--- config.mk ---
export PLATFORM = asap7
export DESIGN_NAME = addsub_mp
export DESIGN_NICKNAME = d
export VERILOG_FILES = /design/src/rtl/addsub_mp_pkg.sv /design/src/rtl/addsub_mp_limb.sv /design/src/rtl/addsub_mp.sv
export SDC_FILE = /design/constraint.sdc
export NUM_CORES = 1
export LEC_CHECK = 0
export BUFFER_PORTS_ARGS = -buffer_cell BUFx2_ASAP7_75t_R
export CAP_MARGIN = 20
export CORE_MARGIN = 1.5
export CORE_UTILIZATION = 55
export CORNER = BC
export DETAILED_ROUTE_END_ITERATION = 8
export GPL_TIMING_DRIVEN = 0
export PLACE_DENSITY = 0.77
export SLEW_MARGIN = 15
export SYNTH_ARGS = -nofsm -noshare
export SYNTH_HDL_FRONTEND = slang
export SYNTH_SLANG_ARGS = --single-unit
--- constraint.sdc ---
# times in ps, capacitances in fF
create_clock -name clk -period 760 [get_ports clk]
set_input_delay 0 -clock clk [delete_from_list [all_inputs] [get_ports clk]]
set_output_delay 0 -clock clk [all_outputs]
set_load 2 [all_outputs]
--- src/rtl/addsub_mp_pkg.sv ---
// Shared definitions for the multi-precision adder/subtractor: op codes, FSM states
// and default sizing.
package addsub_mp_pkg;

    localparam int WORD_SIZE_DEF = 16;
    localparam int MAX_LIMBS_DEF = 8;

    typedef enum logic [1:0] {
        OP_ADD = 2'b00,
        OP_SUB = 2'b01,
        OP_ADC = 2'b10,
        OP_SBC = 2'b11
    } op_e;

    typedef enum logic {
        ST_IDLE = 1'b0,
        ST_BUSY = 1'b1
    } state_e;

    // Carry injected into the LS limb: SUB relies on ~y + 1, ADC/SBC take the external carry.
    function automatic logic first_carry(input op_e op, input logic cin);
        case (op)
            OP_ADD:  first_carry = 1'b0;
            OP_SUB:  first_carry = 1'b1;
            default: first_carry = cin;
        endcase
    endfunction

endpackage

--- src/rtl/addsub_mp_limb.sv ---
// One limb of the carry chain: x + (inv ? ~y : y) + c, with the carry into the MSB
// exposed for signed-overflow detection.
module addsub_limb #(
    parameter int W = 16
) (
    input  logic [W-1:0] x,
    input  logic [W-1:0] y,
    input  logic         inv,
    input  logic         c,
    output logic [W-1:0] sum,
    output logic         cout,
    output logic         c_msb
);

    logic [W-1:0] y_eff;
    logic [W-1:0] low;
    logic [W:0]   full;

    always_comb begin
        y_eff = inv ? ~y : y;
        low   = {1'b0, x[W-2:0]} + {1'b0, y_eff[W-2:0]} + {{(W-1){1'b0}}, c};
        full  = {1'b0, x} + {1'b0, y_eff} + {{W{1'b0}}, c};
    end

    assign sum   = full[W-1:0];
    assign cout  = full[W];
    assign c_msb = low[W-1];

endmodule

--- src/rtl/addsub_mp.sv ---
// Streaming multi-precision add/subtract: one limb per beat, LS limb first, with a
// single registered output stage and whole-result flags on the MS limb.
module addsub_mp
    import addsub_mp_pkg::*;
#(
    parameter int WORD_SIZE = WORD_SIZE_DEF,
    parameter int MAX_LIMBS = MAX_LIMBS_DEF
) (
    input  logic                 clk,
    input  logic                 rst_n,
    input  logic                 in_valid,
    output logic                 in_ready,
    input  logic                 in_first,
    input  logic                 in_last,
    input  logic [1:0]           op,
    input  logic                 cin,
    input  logic [WORD_SIZE-1:0] x,
    input  logic [WORD_SIZE-1:0] y,
    output logic                 out_valid,
    input  logic                 out_ready,
    output logic [WORD_SIZE-1:0] out_sum,
    output logic                 out_last,
    output logic                 out_cout,
    output logic                 out_ovf,
    output logic                 out_neg,
    output logic                 out_zero,
    output logic                 err,
    input  logic                 err_clr
);

    localparam int CNT_W = $clog2(MAX_LIMBS + 1);

    state_e               state_q, state_d;
    logic [CNT_W-1:0]     count_q, count_d;
    logic                 carry_q, carry_d;
    op_e                  op_q, op_d;
    logic                 zero_q, zero_d;
    logic                 err_q, err_d;
    logic                 out_valid_q, out_valid_d;
    logic [WORD_SIZE-1:0] out_sum_q, out_sum_d;
    logic                 out_last_q, out_last_d;
    logic                 out_cout_q, out_cout_d;
    logic                 out_ovf_q, out_ovf_d;
    logic                 out_neg_q, out_neg_d;
    logic                 out_zero_q, out_zero_d;

    logic                 accept, is_first, is_last, forced_last, proto_err;
    logic [CNT_W-1:0]     count_eff;
    op_e                  op_cur;
    logic                 c_in;
    logic [WORD_SIZE-1:0] sum;
    logic                 cout, c_msb, zero_cur;

    assign in_ready = !out_valid_q | out_ready;

    // A beat in IDLE always opens a new op; in_first in BUSY abandons the open one.
    always_comb begin
        accept      = in_valid & in_ready;
        is_first    = (state_q == ST_IDLE) | in_first;
        proto_err   = accept & (((state_q == ST_IDLE) & !in_first) |
                                ((state_q == ST_BUSY) & in_first));
        op_cur      = is_first ? op_e'(op) : op_q;
        c_in        = is_first ? first_carry(op_e'(op), cin) : carry_q;
        count_eff   = is_first ? CNT_W'(1) : count_q + CNT_W'(1);
        forced_last = !in_last && (count_eff == CNT_W'(MAX_LIMBS));
        is_last     = in_last | forced_last;
    end

    addsub_limb #(.W(WORD_SIZE)) u_limb (
        .x     (x),
        .y     (y),
        .inv   (op_cur[0]),
        .c     (c_in),
        .sum   (sum),
        .cout  (cout),
        .c_msb (c_msb)
    );

    assign zero_cur = (is_first | zero_q) & (sum == '0);

    // NOTE: every signal assigned here gets a default first, so no path leaves a latch.
    always_comb begin
        state_d     = state_q;
        count_d     = count_q;
        carry_d     = carry_q;
        op_d        = op_q;
        zero_d      = zero_q;
        err_d       = (err_q & !err_clr) | proto_err | (accept & forced_last);
        out_valid_d = out_valid_q & !out_ready;
        out_sum_d   = out_sum_q;
        out_last_d  = out_last_q;
        out_cout_d  = out_cout_q;
        out_ovf_d   = out_ovf_q;
        out_neg_d   = out_neg_q;
        out_zero_d  = out_zero_q;
        if (accept) begin
            state_d     = is_last ? ST_IDLE : ST_BUSY;
            count_d     = is_last ? '0 : count_eff;
            carry_d     = cout;
            op_d        = op_cur;
            zero_d      = zero_cur;
            out_valid_d = 1'b1;
            out_sum_d   = sum;
            out_last_d  = is_last;
            out_cout_d  = cout;
            out_ovf_d   = is_last & (c_msb ^ cout);
            out_neg_d   = is_last & sum[WORD_SIZE-1];
            out_zero_d  = zero_cur;
        end
    end

    // NOTE: sequential state uses non-blocking assignments so all flops update together.
    always_ff @(posedge clk or negedge rst_n) begin
        if (!rst_n) begin
            state_q     <= ST_IDLE;
            count_q     <= '0;
            carry_q     <= 1'b0;
            op_q        <= OP_ADD;
            zero_q      <= 1'b0;
            err_q       <= 1'b0;
            out_valid_q <= 1'b0;
            out_sum_q   <= '0;
            out_last_q  <= 1'b0;
            out_cout_q  <= 1'b0;
            out_ovf_q   <= 1'b0;
            out_neg_q   <= 1'b0;
            out_zero_q  <= 1'b0;
        end else begin
            state_q     <= state_d;
            count_q     <= count_d;
            carry_q     <= carry_d;
            op_q        <= op_d;
            zero_q      <= zero_d;
            err_q       <= err_d;
            out_valid_q <= out_valid_d;
            out_sum_q   <= out_sum_d;
            out_last_q  <= out_last_d;
            out_cout_q  <= out_cout_d;
            out_ovf_q   <= out_ovf_d;
            out_neg_q   <= out_neg_d;
            out_zero_q  <= out_zero_d;
        end
    end

    assign out_valid = out_valid_q;
    assign out_sum   = out_sum_q;
    assign out_last  = out_last_q;
    assign out_cout  = out_cout_q;
    assign out_ovf   = out_ovf_q;
    assign out_neg   = out_neg_q;
    assign out_zero  = out_zero_q;
    assign err       = err_q;

endmodule

* Word level (Yosys, flattened, before mapping)
Cells that the tools add are included.
** Word-level totals
- Output and inout port bits :: 24
- Input port bits :: 42
- Word-level logic and storage cells :: 54
- Bits in registers :: 29
** Operators by class
- Reductions and logical operators :: 8
- Equal/unequal tests :: 2
- Bitwise logic cells :: 20
- Add/sub/neg operators :: 5
- Mux-type cells :: 8
** Operator list (count)
- $add 16x16->17 :: 1
- $add 17x1->17 :: 1
- $add 15x15->16 :: 1
- $add 16x1->16 :: 1
- $logic_not 16->1 :: 1
- $mux 16 :: 1
- $not 16->16 :: 1
- $and 1x1->1 :: 10
- $mux 4 :: 2
- $or 1x1->1 :: 7
- $logic_not 1->1 :: 5
- $add 4x1->4 const B :: 1
- $eq 4x4->1 const B :: 1
- $mux 1 :: 4
- $eq 2x1->1 const B :: 1
- $logic_not 2->1 :: 1
- $pmux 1 s2 :: 1
- $logic_and 1x1->1 :: 1
- $not 1->1 :: 1
- $xor 1x1->1 :: 1

* Longest topological paths before layout
Gate-level depths: netlist (run 1).
- Word-level depth :: 8
- Gate-level depth with buffers :: 18
- Mapped depth without buffers :: 15

* By module
From an unflattened synthesis (run 1), not the netlist that was laid out.
** Second synthesis, totals
- Cell total of the unflattened synthesis :: 386
- Area total of the unflattened synthesis :: 47.079 µm²
** Modules (own cells, without submodules)
- addsub_limb :: times used 1, cells each 241, sequential area each 0.000 µm², area each 26.390 µm²
- addsub_mp :: times used 1, cells each 145, sequential area each 10.993 µm², area each 20.689 µm²

* Worst setup path after synthesis (run 1)
No wires, ideal clock.
- Path kind :: flip-flop to flip-flop
- Start :: register state_q
- End :: register zero_q
- Data arrival time :: 440.8 ps
- Path buffers :: 3
- Setup slack :: 304.4 ps
- Cell stages (with the launch flop) :: 19
- Path through :: DFFASRHQNx1 -> BUFx6f -> OR3x2 -> AND2x2 -> BUFx2 -> BUFx2 -> XNOR2x2 -> FAx1 -> INVx1 -> FAx1 -> INVx1 -> OR3x1 -> AO31x2 -> OA211x2 -> OR3x1 -> XNOR2x2 -> AND5x2 -> AND5x1 -> AO32x2
** Between the ends
- Word-level cells in the longest chain between the ends :: 8
** RTL lines
- from (decl) :: RTL line addsub_mp.sv:33 : state_e state_q, state_d;
- from (signal assigned) :: RTL line addsub_mp.sv:129 : state_q <= state_d;
- $not 1->1 * :: RTL line addsub_mp.sv:59 : is_first = (state_q == ST_IDLE) | in_first;
- $or 1x1->1 * :: RTL line addsub_mp.sv:59
- $mux 1 :: RTL line addsub_mp.sv:62 : op_cur = is_first ? op_e'(op) : op_q;
- $mux 16 :: RTL line addsub_mp_limb.sv:20 : y_eff = inv ? ~y : y;
- $add 16x16->17 :: RTL line addsub_mp_limb.sv:22 : full = {1'b0, x} + {1'b0, y_eff} + {{W{1'b0}}, c};
- $add 17x1->17 :: RTL line addsub_mp_limb.sv:22
- $logic_not 16->1 :: RTL line addsub_mp.sv:79 : assign zero_cur = (is_first | zero_q) & (sum == '0);
- $and 1x1->1 * :: RTL line addsub_mp.sv:79
- to (signal assigned) :: RTL line addsub_mp.sv:133 : zero_q <= zero_d;
- to (decl) :: RTL line addsub_mp.sv:37 : logic zero_q, zero_d;
Mark *: on every way between the ends. The rest lies on a longest branch, timed or not.
A chain may end at the register's enable or synchronous reset.

* Worst setup path in the final report (run 1)
Ends and elaborated chain as after synthesis.

==> insert_results.sql, run 1 <==
INSERT INTO impl_metrics (metric_group, metric, value, unit) VALUES
('logic_synthesis', 'synth.avg_cell_area', '0.1228', 'sq um'),
('global_routing', 'via_count_of_the_first_global_routing_pass', '3908', ''),
('drt', 'drt_pass1_iterations', '3', ''),
('logic_synthesis', 'yosys_most_used_dff', 'DFFASRHQNx1_ASAP7_75t_R', ''),
('critical_path', 'critical-path-max-stage-delay', '44', 'ps'),
('drt', 'post_drt_wl_per_cell', '1.820', 'um'),
('sta', 'final_worst_path_period_share', '64.95', '%'),
('logic_synthesis', 'synth_top_cell_area_share', '20.82', '%'),
('sta', 'max_clock_freq', '2026', 'MHz'),
('pwr', 'power.internal', '191.0', 'uW'),
('critical_path', 'timing.critical_path.required', '782', 'ps'),
('sta', 'rsz0062_at_grt', 'false', ''),
('critical_path', 'worstPathBufferInverterCount', '5', ''),
('logic_synthesis', 'syn-instance-count', '430', ''),
('sta', 'final-setup-viol-count', '0', ''),
('pwr', 'power.share.switching', '39.31', '%'),
('logic_synthesis', 'synth.ff_latch_count', '29', ''),
('cts', 'post_cts_resize_count', '0', ''),
('cts', 'tritoncts', 'built', ''),
('global_routing', 'grt_pass1_wl', '1.815', 'mm'),
('placement', 'post-dp-hpwl', '896.5', 'um'),
('logic_synthesis', 'post_synth_main_area_contributors', 'DFFASRHQNx1_ASAP7_75t_R, XNOR2x2_ASAP7_75t_R, OA21x2_ASAP7_75t_R', ''),
('drt', 'antenna_left', '0', ''),
('layout', 'antenna_cells', '0', ''),
('pwr', 'pwr-share-clk', '11.1', '%'),
('sta', 'slew_violations', '0', ''),
('global_routing', 'grt_max_degree', '30', ''),
('layout', 'layout_commonest_cell', 'BUFx2_ASAP7_75t_R', ''),
('layout', 'areaGrowthSynthToFinish', '16.87', '%'),
('placement', 'gpl.final_weighted_congestion', '0.5352', ''),
('run_status', 'outcome', 'finished clean', ''),
('critical_path', 'endpoint_kind', 'flop', ''),
('logic_synthesis', 'asyncSetResetFlopFracSynth', '100.0', '%'),
('placement', 'number_of_buffers_inserted_by_port_buffering', '53', ''),
('critical_path', 'largest_delay_share_family_worst_path', 'simple AND/OR/NAND/NOR gates', ''),
('sta', 'max-slew-margin-rel', '70.98', '%'),
('flow_run', 'timing.max_cap.violations', '0', ''),
('logic_synthesis', 'post-synth-top-area-cell', 'DFFASRHQNx1_ASAP7_75t_R', ''),
('cts', 'clock_sink_count', '29', ''),
('logic_synthesis', 'yosysWarnings', '1', ''),
('pwr', 'power.leakage', '0.03664', 'uW'),
('sta', 'period_needed', '493.6', 'ps'),
('floorplanning', 'initial_core_util', '57.17', '%'),
('drt', 'vias', '4162', ''),
('cts', 'clock_transition_at_the_register_clock_pins_on_the_worst_setup_and_hold_paths_after_cts', '19', 'ps'),
('cts', 'clock_tree.buffer_depth', '2', ''),
('floorplanning', 'fp.coreArea', '92.36', 'sq um'),
('drt', 'routed_wl', '1.099', 'mm'),
('drt', 'via_per_inst', '6.891', ''),
('sta', 'endpoints_failing_hold', '0', ''),
('sta', 'timing_worst_slew_pin_value', '92.87', 'ps'),
('placement', 'placed_area', '59.94', 'sq um'),
('cts', 'cts_root_buf', 'BUFx2_ASAP7_75t_R', ''),
('pwr', 'pwr-share-comb', '64.6', '%'),
('cts', 'clkLatencyLatePin', '36', 'ps'),
('floorplanning', 'die_area', '163.8', 'sq um'),
('critical_path', 'critical-path-slowest-cell', 'DFFASRHQNx1_ASAP7_75t_R', ''),
('pwr', 'total_switching_power', '123.7', 'uW'),
('critical_path', 'crit_path_max_fanout', '10', ''),
('logic_synthesis', 'yosys.cell_types.count', '41', ''),
('pwr', 'maximum_vdd_drop', '1.865', 'mV'),
('min_path', 'timing.hold.worst.class', 'in -> reg', ''),
('sta', 'worst_hold_slack', '1.288', 'ps'),
('layout', 'leading_cell_types_in_the_layout_fill_and_taps_excluded', 'BUFx2_ASAP7_75t_R, INVx1_ASAP7_75t_R, XNOR2x2_ASAP7_75t_R', ''),
('layout', 'design_area', '61.72', 'sq um'),
('floorplanning', 'die-width', '12.80', 'um'),
('pwr', 'fin_total_pwr', '314.8', 'uW'),
('layout', 'share_of_layout_cells_above_drive_strength_1', '45.69', '%'),
('pwr', 'power_density', '5100', 'mW/mm^2'),
('cts', 'postCtsSetupRepairBufs', '0', ''),
('sta', 'fin_setup_tns', '0', 'ps');
layout make-up:
cell class | count | area (sq um)
plain buffers | 28 | 2.420
flip-flops and latches | 29 | 10.99
repair buffers | 69 | 5.030
clock buffers | 7 | 0.6124
tie cells | 29 | 1.268
well taps | 70 | 2.041
multi-input cells | 317 | 36.95
fillers | 552 | 30.65
inverters | 55 | 2.406
state kept, by name (all words and copies together) (netlist names):
signal,flops
out_cout,1
out_sum,16
err,1
count_q,4
out_neg,1
out_last,1
out_valid,1
state_q,1
out_ovf,1
zero_q,1
op_q,1
Yosys cell counts (2+ instances only):
cell type / instances
NAND2x1_ASAP7_75t_R: 28
AO32x1_ASAP7_75t_R: 8
AND4x1_ASAP7_75t_R: 9
FAx1_ASAP7_75t_R: 2
DFFASRHQNx1_ASAP7_75t_R: 29
AO221x1_ASAP7_75t_R: 2
OR3x1_ASAP7_75t_R: 19
NOR2x1_ASAP7_75t_R: 12
AOI21x1_ASAP7_75t_R: 10
BUFx2_ASAP7_75t_R: 22
OA22x2_ASAP7_75t_R: 3
OR2x2_ASAP7_75t_R: 9
OA211x2_ASAP7_75t_R: 13
INVx1_ASAP7_75t_R: 55
NAND3x1_ASAP7_75t_R: 5
AND5x1_ASAP7_75t_R: 3
AND3x1_ASAP7_75t_R: 22
OR4x1_ASAP7_75t_R: 7
BUFx6f_ASAP7_75t_R: 5
AO21x1_ASAP7_75t_R: 29
NOR3x1_ASAP7_75t_R: 4
AOI211x1_ASAP7_75t_R: 2
OA31x2_ASAP7_75t_R: 4
OA21x2_ASAP7_75t_R: 31
AO31x2_ASAP7_75t_R: 5
AND2x2_ASAP7_75t_R: 18
XNOR2x2_ASAP7_75t_R: 36
OAI21x1_ASAP7_75t_R: 10
AO211x2_ASAP7_75t_R: 2
XOR2x2_ASAP7_75t_R: 13
OA33x2_ASAP7_75t_R: 2
OAI22x1_ASAP7_75t_R: 2
final timing paths:
kind,start,end,depth (start not counted)
hold reg to reg,out_last,out_last,1
setup reg to reg,state_q,zero_q,18
min in group asynchronous,rst_n,out_sum[1],4
setup / recovery,state_q,zero_q,18
hold / removal,x[0],out_sum[0],4
max in group asynchronous,rst_n,zero_q,4
kinds of logic (layout without fill, tap and decap cells):
kind of cell    Yosys count  after routing  share of synthesized area (%)
compound gates          128            128                          29.18
flops                    29             29                          20.82
simple gates            138            138                          25.12
xor+xnor                 49             49                          14.88
fa+ha+maj                 2              2                         0.7731
other cells               1             29                        0.08283
buf+inv                  83            159                          9.139
metal layers:
| layer | up-vias | global-route usage, % | wire length (um) |
|---|---|---|---|
| M1 | 1668 | - | - |
| M2 | 2252 | 18.61 | 425 |
| M3 | 206 | 16.89 | 549 |
| M4 | 36 | 1.499 | 83 |
| M5 | 0 | 2.412 | 41 |
| M6 | 0 | 0 | 0 |
| M7 | - | 0 | 0 |
worst register-to-register path: cells and delay by family (launching register included):
kind,cells,stage delay (ps)
xor+xnor,2,51
buf+inv,5,116
simple gates,6,154
fa+ha+maj,2,47
compound gates,3,66
flops,1,44
power groups by stage:
| stage | logic (uW) | registers (uW) | clock network (uW) |
|---|---|---|---|
| floorplan | 165 | 77.4 | 0 |
| global placement | 199 | 78.0 | 0 |
| detailed placement | 201 | 78.2 | 0 |
| CTS | 204 | 76.7 | 35.3 |
| global route | 212 | 77.2 | 36.9 |
| finish | 203 | 76.6 | 34.9 |
what timing repair did:
| action | CTS | global route |
|---|---|---|
| endpoints found under the hold margin | 41 | 0 |
| hold buffers | 16 | 0 |
| setup endpoints to repair | 0 | 0 |
through the flow:
step	cells	utilization (%)	setup slack (ps)
3_3_place_gp	581	64.89	276.4
6_report	604	66.82	266.4
2_1_floorplan	458	-	304.4
3_5_place_dp	581	64.89	275.4
5_1_grt	604	66.82	255.3
4_1_cts	604	66.82	269.4
No activity file was read; power rests on OpenSTA's default activity.
==> run 2, diff against run 1 <==
--- a/config.mk
+++ b/config.mk
@@ -5,6 +5,7 @@
 export SDC_FILE = /design/constraint.sdc
 export NUM_CORES = 1
 export LEC_CHECK = 0
+export ABC_AREA = 1
 export BUFFER_PORTS_ARGS = -buffer_cell BUFx2_ASAP7_75t_R
 export CAP_MARGIN = 20
 export CORE_MARGIN = 1.5
@@ -12,7 +13,7 @@
 export CORNER = BC
 export DETAILED_ROUTE_END_ITERATION = 8
 export GPL_TIMING_DRIVEN = 0
-export PLACE_DENSITY = 0.77
+export PLACE_DENSITY = 0.78
 export SLEW_MARGIN = 15
 export SYNTH_ARGS = -nofsm -noshare
 export SYNTH_HDL_FRONTEND = slang
==> constraint.sdc (replaced) <==
# times in ps, capacitances in fF
create_clock -name clk -period 499 [get_ports clk]
set_input_delay 0 -clock clk [delete_from_list [all_inputs] [get_ports clk]]
set_output_delay 0 -clock clk [all_outputs]
set_load 2 [all_outputs]
==> insert_results.sql, run 2 <==
INSERT INTO impl_metrics (metric_group, metric, value, unit) VALUES
('layout', 'leading_cell_types_in_the_layout_fill_and_taps_excluded', 'BUFx2_ASAP7_75t_R, INVx1_ASAP7_75t_R, AOI21x1_ASAP7_75t_R', ''),
('cts', 'cts.htree.levels', '2', ''),
('drt', 'antenna_left', '0', ''),
('critical_path', 'crit_path_max_fanout', '10', ''),
('layout', 'share_of_layout_cells_above_drive_strength_1', '31.45', '%'),
('layout', 'design_area', '56.16', 'sq um'),
('floorplanning', 'placementRows', '33', ''),
('cts', 'cts_root_buf', 'BUFx2_ASAP7_75t_R', ''),
('logic_synthesis', 'post-synth-top-area-cell', 'DFFASRHQNx1_ASAP7_75t_R', ''),
('logic_synthesis', 'synth.most_common_cell', 'INVx1_ASAP7_75t_R', ''),
('floorplanning', 'die-width', '12.22', 'um'),
('pwr', 'maximum_vdd_drop', '1.910', 'mV'),
('sta', 'max_clock_freq', '2532', 'MHz'),
('logic_synthesis', 'yosys.cell_types.count', '35', ''),
('critical_path', 'crit_chain', 'BUFx6f > NOR2x2 > NAND2x2 > NAND2x2 > BUFx12f > XNOR2x2 > FAx1 > INVx1 > FAx1 > INVx1 > NAND3x1 > OAI21x1 > AOI21x1 > NOR2x1 > NAND2x1 > NAND3x1 > NAND2x1 > NAND3x1 > OAI21x1', ''),
('drt', 'vias', '3485', ''),
('layout', 'antenna_cells', '0', ''),
('pwr', 'power_density', '8706', 'mW/mm^2'),
('critical_path', 'worstPathBufferInverterCount', '4', ''),
('cts', 'clkLatencyLatePin', '36', 'ps'),
('logic_synthesis', 'syn-cell-area', '46.71', 'sq um'),
('floorplanning', 'die_area', '149.2', 'sq um'),
('critical_path', 'crit_path_arrival_time', '417', 'ps'),
('logic_synthesis', 'synth.avg_cell_area', '0.1171', 'sq um'),
('floorplanning', 'fp.coreArea', '81.79', 'sq um'),
('run_status', 'outcome', 'finished clean', ''),
('cts', 'clock_tree.buffer_depth', '2', ''),
('critical_path', 'largest_delay_share_family_worst_path', 'simple AND/OR/NAND/NOR gates', ''),
('sta', 'finalClockSkew', '2.580', 'ps'),
('critical_path', 'most_repeated_library_cell_on_the_critical_path', 'NAND3x1_ASAP7_75t_R', ''),
('global_routing', 'grt_max_degree', '30', ''),
('sta', 'final_worst_path_period_share', '79.14', '%'),
('sta', 'max-slew-margin-rel', '68.87', '%'),
('cts', 'postCtsSetupRepairBufs', '0', ''),
('logic_synthesis', 'yosysWarnings', '1', ''),
('layout', 'areaGrowthSynthToFinish', '20.23', '%'),
('drt', 'routed_wl', '892', 'um'),
('critical_path', 'timing.critical_path.required', '521', 'ps'),
('placement', 'post-dp-hpwl', '777.1', 'um'),
('min_path', 'timing.hold.worst.class', 'in -> reg', ''),
('cts', 'clock_transition_at_the_register_clock_pins_on_the_worst_setup_and_hold_paths_after_cts', '19', 'ps'),
('cts', 'post_cts_resize_count', '0', ''),
('drt', 'via_per_inst', '6.029', ''),
('critical_path', 'type_of_the_worst_setup_path', 'reg -> reg', ''),
('flow_run', 'timing.max_cap.violations', '0', ''),
('layout', 'nNetsFinal', '556', ''),
('placement', 'number_of_buffers_inserted_by_port_buffering', '65', ''),
('layout', 'layout_commonest_cell', 'BUFx2_ASAP7_75t_R', ''),
('floorplanning', 'floorplan.io_pins', '66', ''),
('logic_synthesis', 'synth.ff_latch_count', '29', ''),
('sta', 'post-route-worst-setup-slack', '104.1', 'ps'),
('cts', 'cts_inserted_buffers', '5', ''),
('drt', 'drc', '0', ''),
('logic_synthesis', 'yosys_most_used_dff', 'DFFASRHQNx1_ASAP7_75t_R', ''),
('pwr', 'power.leakage', '0.02988', 'uW'),
('global_routing', 'grt_pass1_wl', '1.551', 'mm'),
('cts', 'clock_sink_count', '29', ''),
('logic_synthesis', 'synth_top_cell_area_share', '23.53', '%'),
('global_routing', 'grt.total_usage', '7.692', '%'),
('layout', 'largest_reg_flops', '16', ''),
('floorplanning', 'initial_core_util', '57.11', '%'),
('sta', 'slew_violations', '0', ''),
('logic_synthesis', 'portion_of_the_post_synthesis_area_used_by_sequential_elements', '23.53', '%'),
('sta', 'fin_setup_tns', '0', 'ps'),
('sta', 'endpoints_failing_hold', '0', ''),
('global_routing', 'grt_overflow_total', '0', ''),
('logic_synthesis', 'asyncSetResetFlopFracSynth', '100.0', '%'),
('sta', 'worst_hold_slack', '3.701', 'ps'),
('global_routing', 'via_count_of_the_first_global_routing_pass', '3440', ''),
('critical_path', 'critical-path-max-stage-delay', '44', 'ps'),
('critical_path', 'critical-path-slowest-cell', 'DFFASRHQNx1_ASAP7_75t_R', ''),
('placement', 'gpl.final_weighted_congestion', '0.5434', ''),
('sta', 'rsz0062_at_grt', 'false', ''),
('cts', 'tritoncts', 'built', ''),
('placement', 'post-place-ws', '108.8', 'ps'),
('placement', 'placed_area', '54.60', 'sq um'),
('critical_path', 'timing.critical_path.from_type', 'flop', ''),
('sta', 'period_needed', '394.9', 'ps'),
('critical_path', 'endpoint_kind', 'flop', ''),
('logic_synthesis', 'syn-instance-count', '399', ''),
('drt', 'drt_pass1_iterations', '2', ''),
('logic_synthesis', 'post_synth_main_area_contributors', 'DFFASRHQNx1_ASAP7_75t_R, AOI21x1_ASAP7_75t_R, NOR2x1_ASAP7_75t_R', ''),
('drt', 'post_drt_wl_per_cell', '1.543', 'um'),
('sta', 'final-setup-viol-count', '0', ''),
('floorplanning', 'die_height', '12.22', 'um'),
('logic_synthesis', 'post_synth_most_frequent_cells', 'INVx1_ASAP7_75t_R, AOI21x1_ASAP7_75t_R, NOR2x1_ASAP7_75t_R', ''),
('sta', 'timing_worst_slew_pin_value', '99.62', 'ps'),
('drt', 'first_iter_violations', '41', '');
-- run 2: kinds of logic after synthesis --
logic type,synth area share [%]
DFF,23.53
AOI/OAI and AO/OA,28.21
xor gates and xnor gates,9.020
adders and majority gates,0.8739
and+or+nand+nor,27.65
buffers and inverters,10.61
other,0.09363
-- run 2: path summary, 6_finish.rpt --
check / startpoint / end / slack, ps / depth (start not counted)
setup / recovery: state_q / zero_q / 104 / 19
max in group asynchronous: rst_n / count_q[1] / 463 / 4
setup reg to reg: state_q / zero_q / 104 / 19
hold / removal: in_last / state_q / 4 / 5
min in group asynchronous: rst_n / out_sum[1] / 8 / 4
hold reg to reg: count_q[3] / count_q[3] / 39 / 1
-- run 2: worst reg2reg max path, stage by stage, from the launching register on --
cell,delay (ps)
DFFASRHQNx1_ASAP7_75t_R,44
BUFx6f_ASAP7_75t_R,18
NOR2x2_ASAP7_75t_R,18
NAND2x2_ASAP7_75t_R,14
NAND2x2_ASAP7_75t_R,21
BUFx12f_ASAP7_75t_R,24
XNOR2x2_ASAP7_75t_R,32
FAx1_ASAP7_75t_R,18
INVx1_ASAP7_75t_R,19
FAx1_ASAP7_75t_R,27
INVx1_ASAP7_75t_R,18
NAND3x1_ASAP7_75t_R,19
OAI21x1_ASAP7_75t_R,14
AOI21x1_ASAP7_75t_R,21
NOR2x1_ASAP7_75t_R,17
NAND2x1_ASAP7_75t_R,13
NAND3x1_ASAP7_75t_R,9
NAND2x1_ASAP7_75t_R,15
NAND3x1_ASAP7_75t_R,11
OAI21x1_ASAP7_75t_R,10
-- run 2: through the flow --
stage | utilization [%] | total power [uW] | std cells
final | 68.66 | 488.9 | 578
after global routing | 68.66 | 508.8 | 578
after CTS | 68.57 | 490.8 | 577
after detailed placement | 66.76 | 436.7 | 558
after global placement | 66.76 | 433.4 | 558
after floorplan | - | 379.5 | 427
-- run 2: cell type report --
cell class                 instances  area, sq um
buffer                            10        1.166
clock buffer                       7       0.6124
fill                             513        25.63
inverter                          85        3.791
multi-input combinational        274        30.72
sequential                        29        10.99
tap                               66        1.925
tie                               29        1.268
timing repair buffer              78        5.686
-- run 2: routing by layer --
metal | up-vias | wire length [um] | track usage (%)
M7 | - | 0 | 0
M6 | 0 | 0 | 0
M5 | 0 | 33 | 2.273
M4 | 31 | 78 | 2.021
M3 | 167 | 444 | 15.94
M2 | 1849 | 335 | 17.02
M1 | 1438 | - | -
-- run 2: power breakdown --
group	switching (uW)	internal (uW)
Combinational	183	135
Clock	28.6	25.0
Sequential	11.4	106
Total	223	266
-- run 2: timing repair --
item,4_1_cts,5_1_grt
hold buffers,12,1
endpoints found under the hold margin,36,3
endpoints found under the setup margin,0,0
==> run 3, diff against run 2 <==
--- a/config.mk
+++ b/config.mk
@@ -9,11 +9,11 @@
 export BUFFER_PORTS_ARGS = -buffer_cell BUFx2_ASAP7_75t_R
 export CAP_MARGIN = 20
 export CORE_MARGIN = 1.5
-export CORE_UTILIZATION = 55
+export CORE_UTILIZATION = 52
 export CORNER = BC
 export DETAILED_ROUTE_END_ITERATION = 8
 export GPL_TIMING_DRIVEN = 0
-export PLACE_DENSITY = 0.78
+export PLACE_DENSITY = 0.77
 export SLEW_MARGIN = 15
 export SYNTH_ARGS = -nofsm -noshare
 export SYNTH_HDL_FRONTEND = slang
==> constraint.sdc (replaced) <==
# times in ps, capacitances in fF
create_clock -name clk -period 320 [get_ports clk]
set_input_delay 0 -clock clk [delete_from_list [all_inputs] [get_ports clk]]
set_output_delay 0 -clock clk [all_outputs]
set_load 2 [all_outputs]
==> insert_results.sql, run 3 (same netlist as run 2, synthesis figures left out) <==
INSERT INTO impl_metrics (metric_group, metric, value, unit) VALUES
('drt', 'first_iter_violations', '35', ''),
('cts', 'clkLatencyLatePin', '36', 'ps'),
('min_path', 'timing.hold.worst.start', 'in_last', ''),
('sta', 'rsz0062_at_grt', 'true', ''),
('placement', 'gpl.final_weighted_congestion', '0.5478', ''),
('floorplanning', 'placementRows', '34', ''),
('cts', 'clock_tree.buffer_depth', '2', ''),
('sta', 'period_needed', '343.9', 'ps'),
('floorplanning', 'die-width', '12.48', 'um'),
('layout', 'nNetsFinal', '580', ''),
('drt', 'via_per_inst', '5.871', ''),
('sta', 'final_worst_path_period_share', '107.5', '%'),
('layout', 'stdcell_count', '605', ''),
('cts', 'cts.htree.levels', '2', ''),
('critical_path', 'r2r_path_start', 'state_q', ''),
('critical_path', 'reg2reg_to', 'zero_q', ''),
('critical_path', 'crit_path_max_fanout', '5', ''),
('layout', 'largest_reg_flops', '16', ''),
('pwr', 'power_density', '14010', 'mW/mm^2'),
('layout', 'areaGrowthSynthToFinish', '25.38', '%'),
('global_routing', 'grt_pass1_wl', '1.594', 'mm'),
('run_status', 'outcome', 'finished, violations left', ''),
('floorplanning', 'initial_core_util', '53.85', '%'),
('flow_run', 'timing.max_cap.violations', '0', ''),
('cts', 'cts_root_buf', 'BUFx2_ASAP7_75t_R', ''),
('global_routing', 'via_count_of_the_first_global_routing_pass', '3538', ''),
('sta', 'worst_hold_slack', '3.970', 'ps'),
('run_status', 'failed_checks', 'setup timing', ''),
('pwr', 'fin_total_pwr', '820.3', 'uW'),
('min_path', 'min_to', 'state_q', ''),
('min_path', 'whs_path_depth', '5', ''),
('floorplanning', 'die_area', '155.7', 'sq um'),
('global_routing', 'grt_overflow_total', '0', ''),
('sta', 'slew_violations', '0', ''),
('drt', 'routed_wl', '952', 'um'),
('layout', 'layout_commonest_cell', 'BUFx2_ASAP7_75t_R', ''),
('drt', 'drt_pass1_iterations', '3', ''),
('cts', 'cts_inserted_buffers', '5', ''),
('placement', 'post-dp-hpwl', '791.3', 'um'),
('critical_path', 'endpoint_kind', 'flop', ''),
('sta', 'fin_setup_tns', '-109.9', 'ps'),
('drt', 'antenna_left', '0', ''),
('placement', 'post-place-ws', '-68.60', 'ps'),
('floorplanning', 'die_height', '12.48', 'um'),
('floorplanning', 'fp.coreArea', '86.75', 'sq um'),
('cts', 'clock_sink_count', '29', ''),
('cts', 'tritoncts', 'built', ''),
('sta', 'final-setup-viol-count', '11', ''),
('layout', 'share_of_layout_cells_above_drive_strength_1', '35.01', '%'),
('layout', 'antenna_cells', '0', ''),
('drt', 'post_drt_wl_per_cell', '1.574', 'um'),
('cts', 'clock_transition_at_the_register_clock_pins_on_the_worst_setup_and_hold_paths_after_cts', '19', 'ps'),
('layout', 'leading_cell_types_in_the_layout_fill_and_taps_excluded', 'BUFx2_ASAP7_75t_R, INVx1_ASAP7_75t_R, AOI21x1_ASAP7_75t_R', ''),
('sta', 'post-route-worst-setup-slack', '-23.94', 'ps'),
('critical_path', 'timing.critical_path.required', '353', 'ps'),
('sta', 'endpoints_failing_hold', '0', ''),
('critical_path', 'type_of_the_worst_setup_path', 'reg -> reg', ''),
('global_routing', 'grt.total_usage', '7.843', '%'),
('sta', 'timing_worst_slew_pin_value', '100.4', 'ps'),
('sta', 'max_clock_freq', '2908', 'MHz'),
('global_routing', 'grt_max_degree', '30', ''),
('placement', 'number_of_buffers_inserted_by_port_buffering', '65', ''),
('critical_path', 'crit_path_arrival_time', '377', 'ps'),
('placement', 'place_inst', '560', ''),
('sta', 'finalClockSkew', '3.326', 'ps'),
('min_path', 'timing.hold.worst.class', 'in -> reg', ''),
('drt', 'drc', '0', ''),
('critical_path', 'ff2ff_path_depth', '18', ''),
('critical_path', 'timing.critical_path.from_type', 'flop', ''),
('drt', 'vias', '3552', ''),
('sta', 'max-slew-margin-rel', '68.62', '%'),
('critical_path', 'r2r_slack', '-24', 'ps'),
('pwr', 'power.leakage', '0.03218', 'uW'),
('pwr', 'maximum_vdd_drop', '4.280', 'mV'),
('floorplanning', 'floorplan.io_pins', '66', '');
## run 3: cell count changes in the layout (fill, tap and decap cells not counted)
cell / previous run / this run
NOR2x1_ASAP7_75t_R: 42 / 41
AND2x2_ASAP7_75t_R: 6 / 5
AND2x4_ASAP7_75t_R: 0 / 1
BUFx8_ASAP7_75t_R: 1 / 0
BUFx3_ASAP7_75t_R: 2 / 27
BUFx12f_ASAP7_75t_R: 1 / 0
INVx2_ASAP7_75t_R: 3 / 4
NOR2x2_ASAP7_75t_R: 9 / 10
INVx1_ASAP7_75t_R: 81 / 80
BUFx12_ASAP7_75t_R: 0 / 2
## run 3: report_power, final
| part | leakage, uW | switching, uW | internal [uW] |
|---|---|---|---|
| logic | 0.0282 | 293 | 231 |
| clock network | 0.000718 | 47.1 | 66.8 |
| registers | 0.00331 | 17.9 | 165 |
## run 3: layout make-up
type	count	area [sq um]
Multi-Input combinational cell	274	30.84
Fill cell	484	28.18
Clock buffer	8	0.9040
Timing Repair Buffer	103	7.873
Tap cell	68	1.983
Tie cell	29	1.268
Sequential cell	29	10.99
Buffer	9	0.9040
Inverter	85	3.805
## run 3: timing repair
action | CTS | global route
endpoints found under the setup margin | 16 | 14
endpoints found under the hold margin | 36 | 0
hold buffers | 13 | 0
pin swaps | 17 | 19
gates resized for setup | 3 | 0
setup buffers | 14 | 11
## run 3: layer usage
layer | global-route usage [%] | share of wire, % | wire [um]
M2 | 17.66 | 38 | 366
M3 | 16.72 | 51 | 483
M4 | 1.902 | 7.9 | 75
M5 | 1.555 | 2.7 | 26
M6 | 0 | 0 | 0
M7 | 0 | 0 | 0
## run 3: worst max-delay path by stage
stage | startpoint | endpoint | slack, ps
floorplan | state_q | zero_q | -36
CTS | state_q | zero_q | -24
global placement | state_q | zero_q | -63
global route | state_q | zero_q | -40
detailed placement | state_q | zero_q | -69
finish | state_q | zero_q | -24
## run 3: metrics by stage
stage / instance area [sq um] / utilization [%]
after detailed placement: 54.66 / 63.01
after global placement: 54.66 / 63.01
after floorplan: 47.94 / -
after global routing: 58.57 / 67.51
after CTS: 57.87 / 66.71
final: 58.57 / 67.51
## run 3: critical path, cell delays in order (launching register included)
cell                     delay, ps
DFFASRHQNx1_ASAP7_75t_R         44
BUFx6f_ASAP7_75t_R              16
NOR2x2_ASAP7_75t_R              10
BUFx3_ASAP7_75t_R               20
AO21x1_ASAP7_75t_R              17
OA22x2_ASAP7_75t_R              21
FAx1_ASAP7_75t_R                16
INVx1_ASAP7_75t_R               16
FAx1_ASAP7_75t_R                23
INVx1_ASAP7_75t_R               15
NAND3x1_ASAP7_75t_R             17
OAI21x1_ASAP7_75t_R             14
AOI21x1_ASAP7_75t_R             17
BUFx3_ASAP7_75t_R               16
XNOR2x2_ASAP7_75t_R             27
NAND3x1_ASAP7_75t_R             15
NOR2x1_ASAP7_75t_R              12
NAND3x1_ASAP7_75t_R             12
OAI21x1_ASAP7_75t_R              8
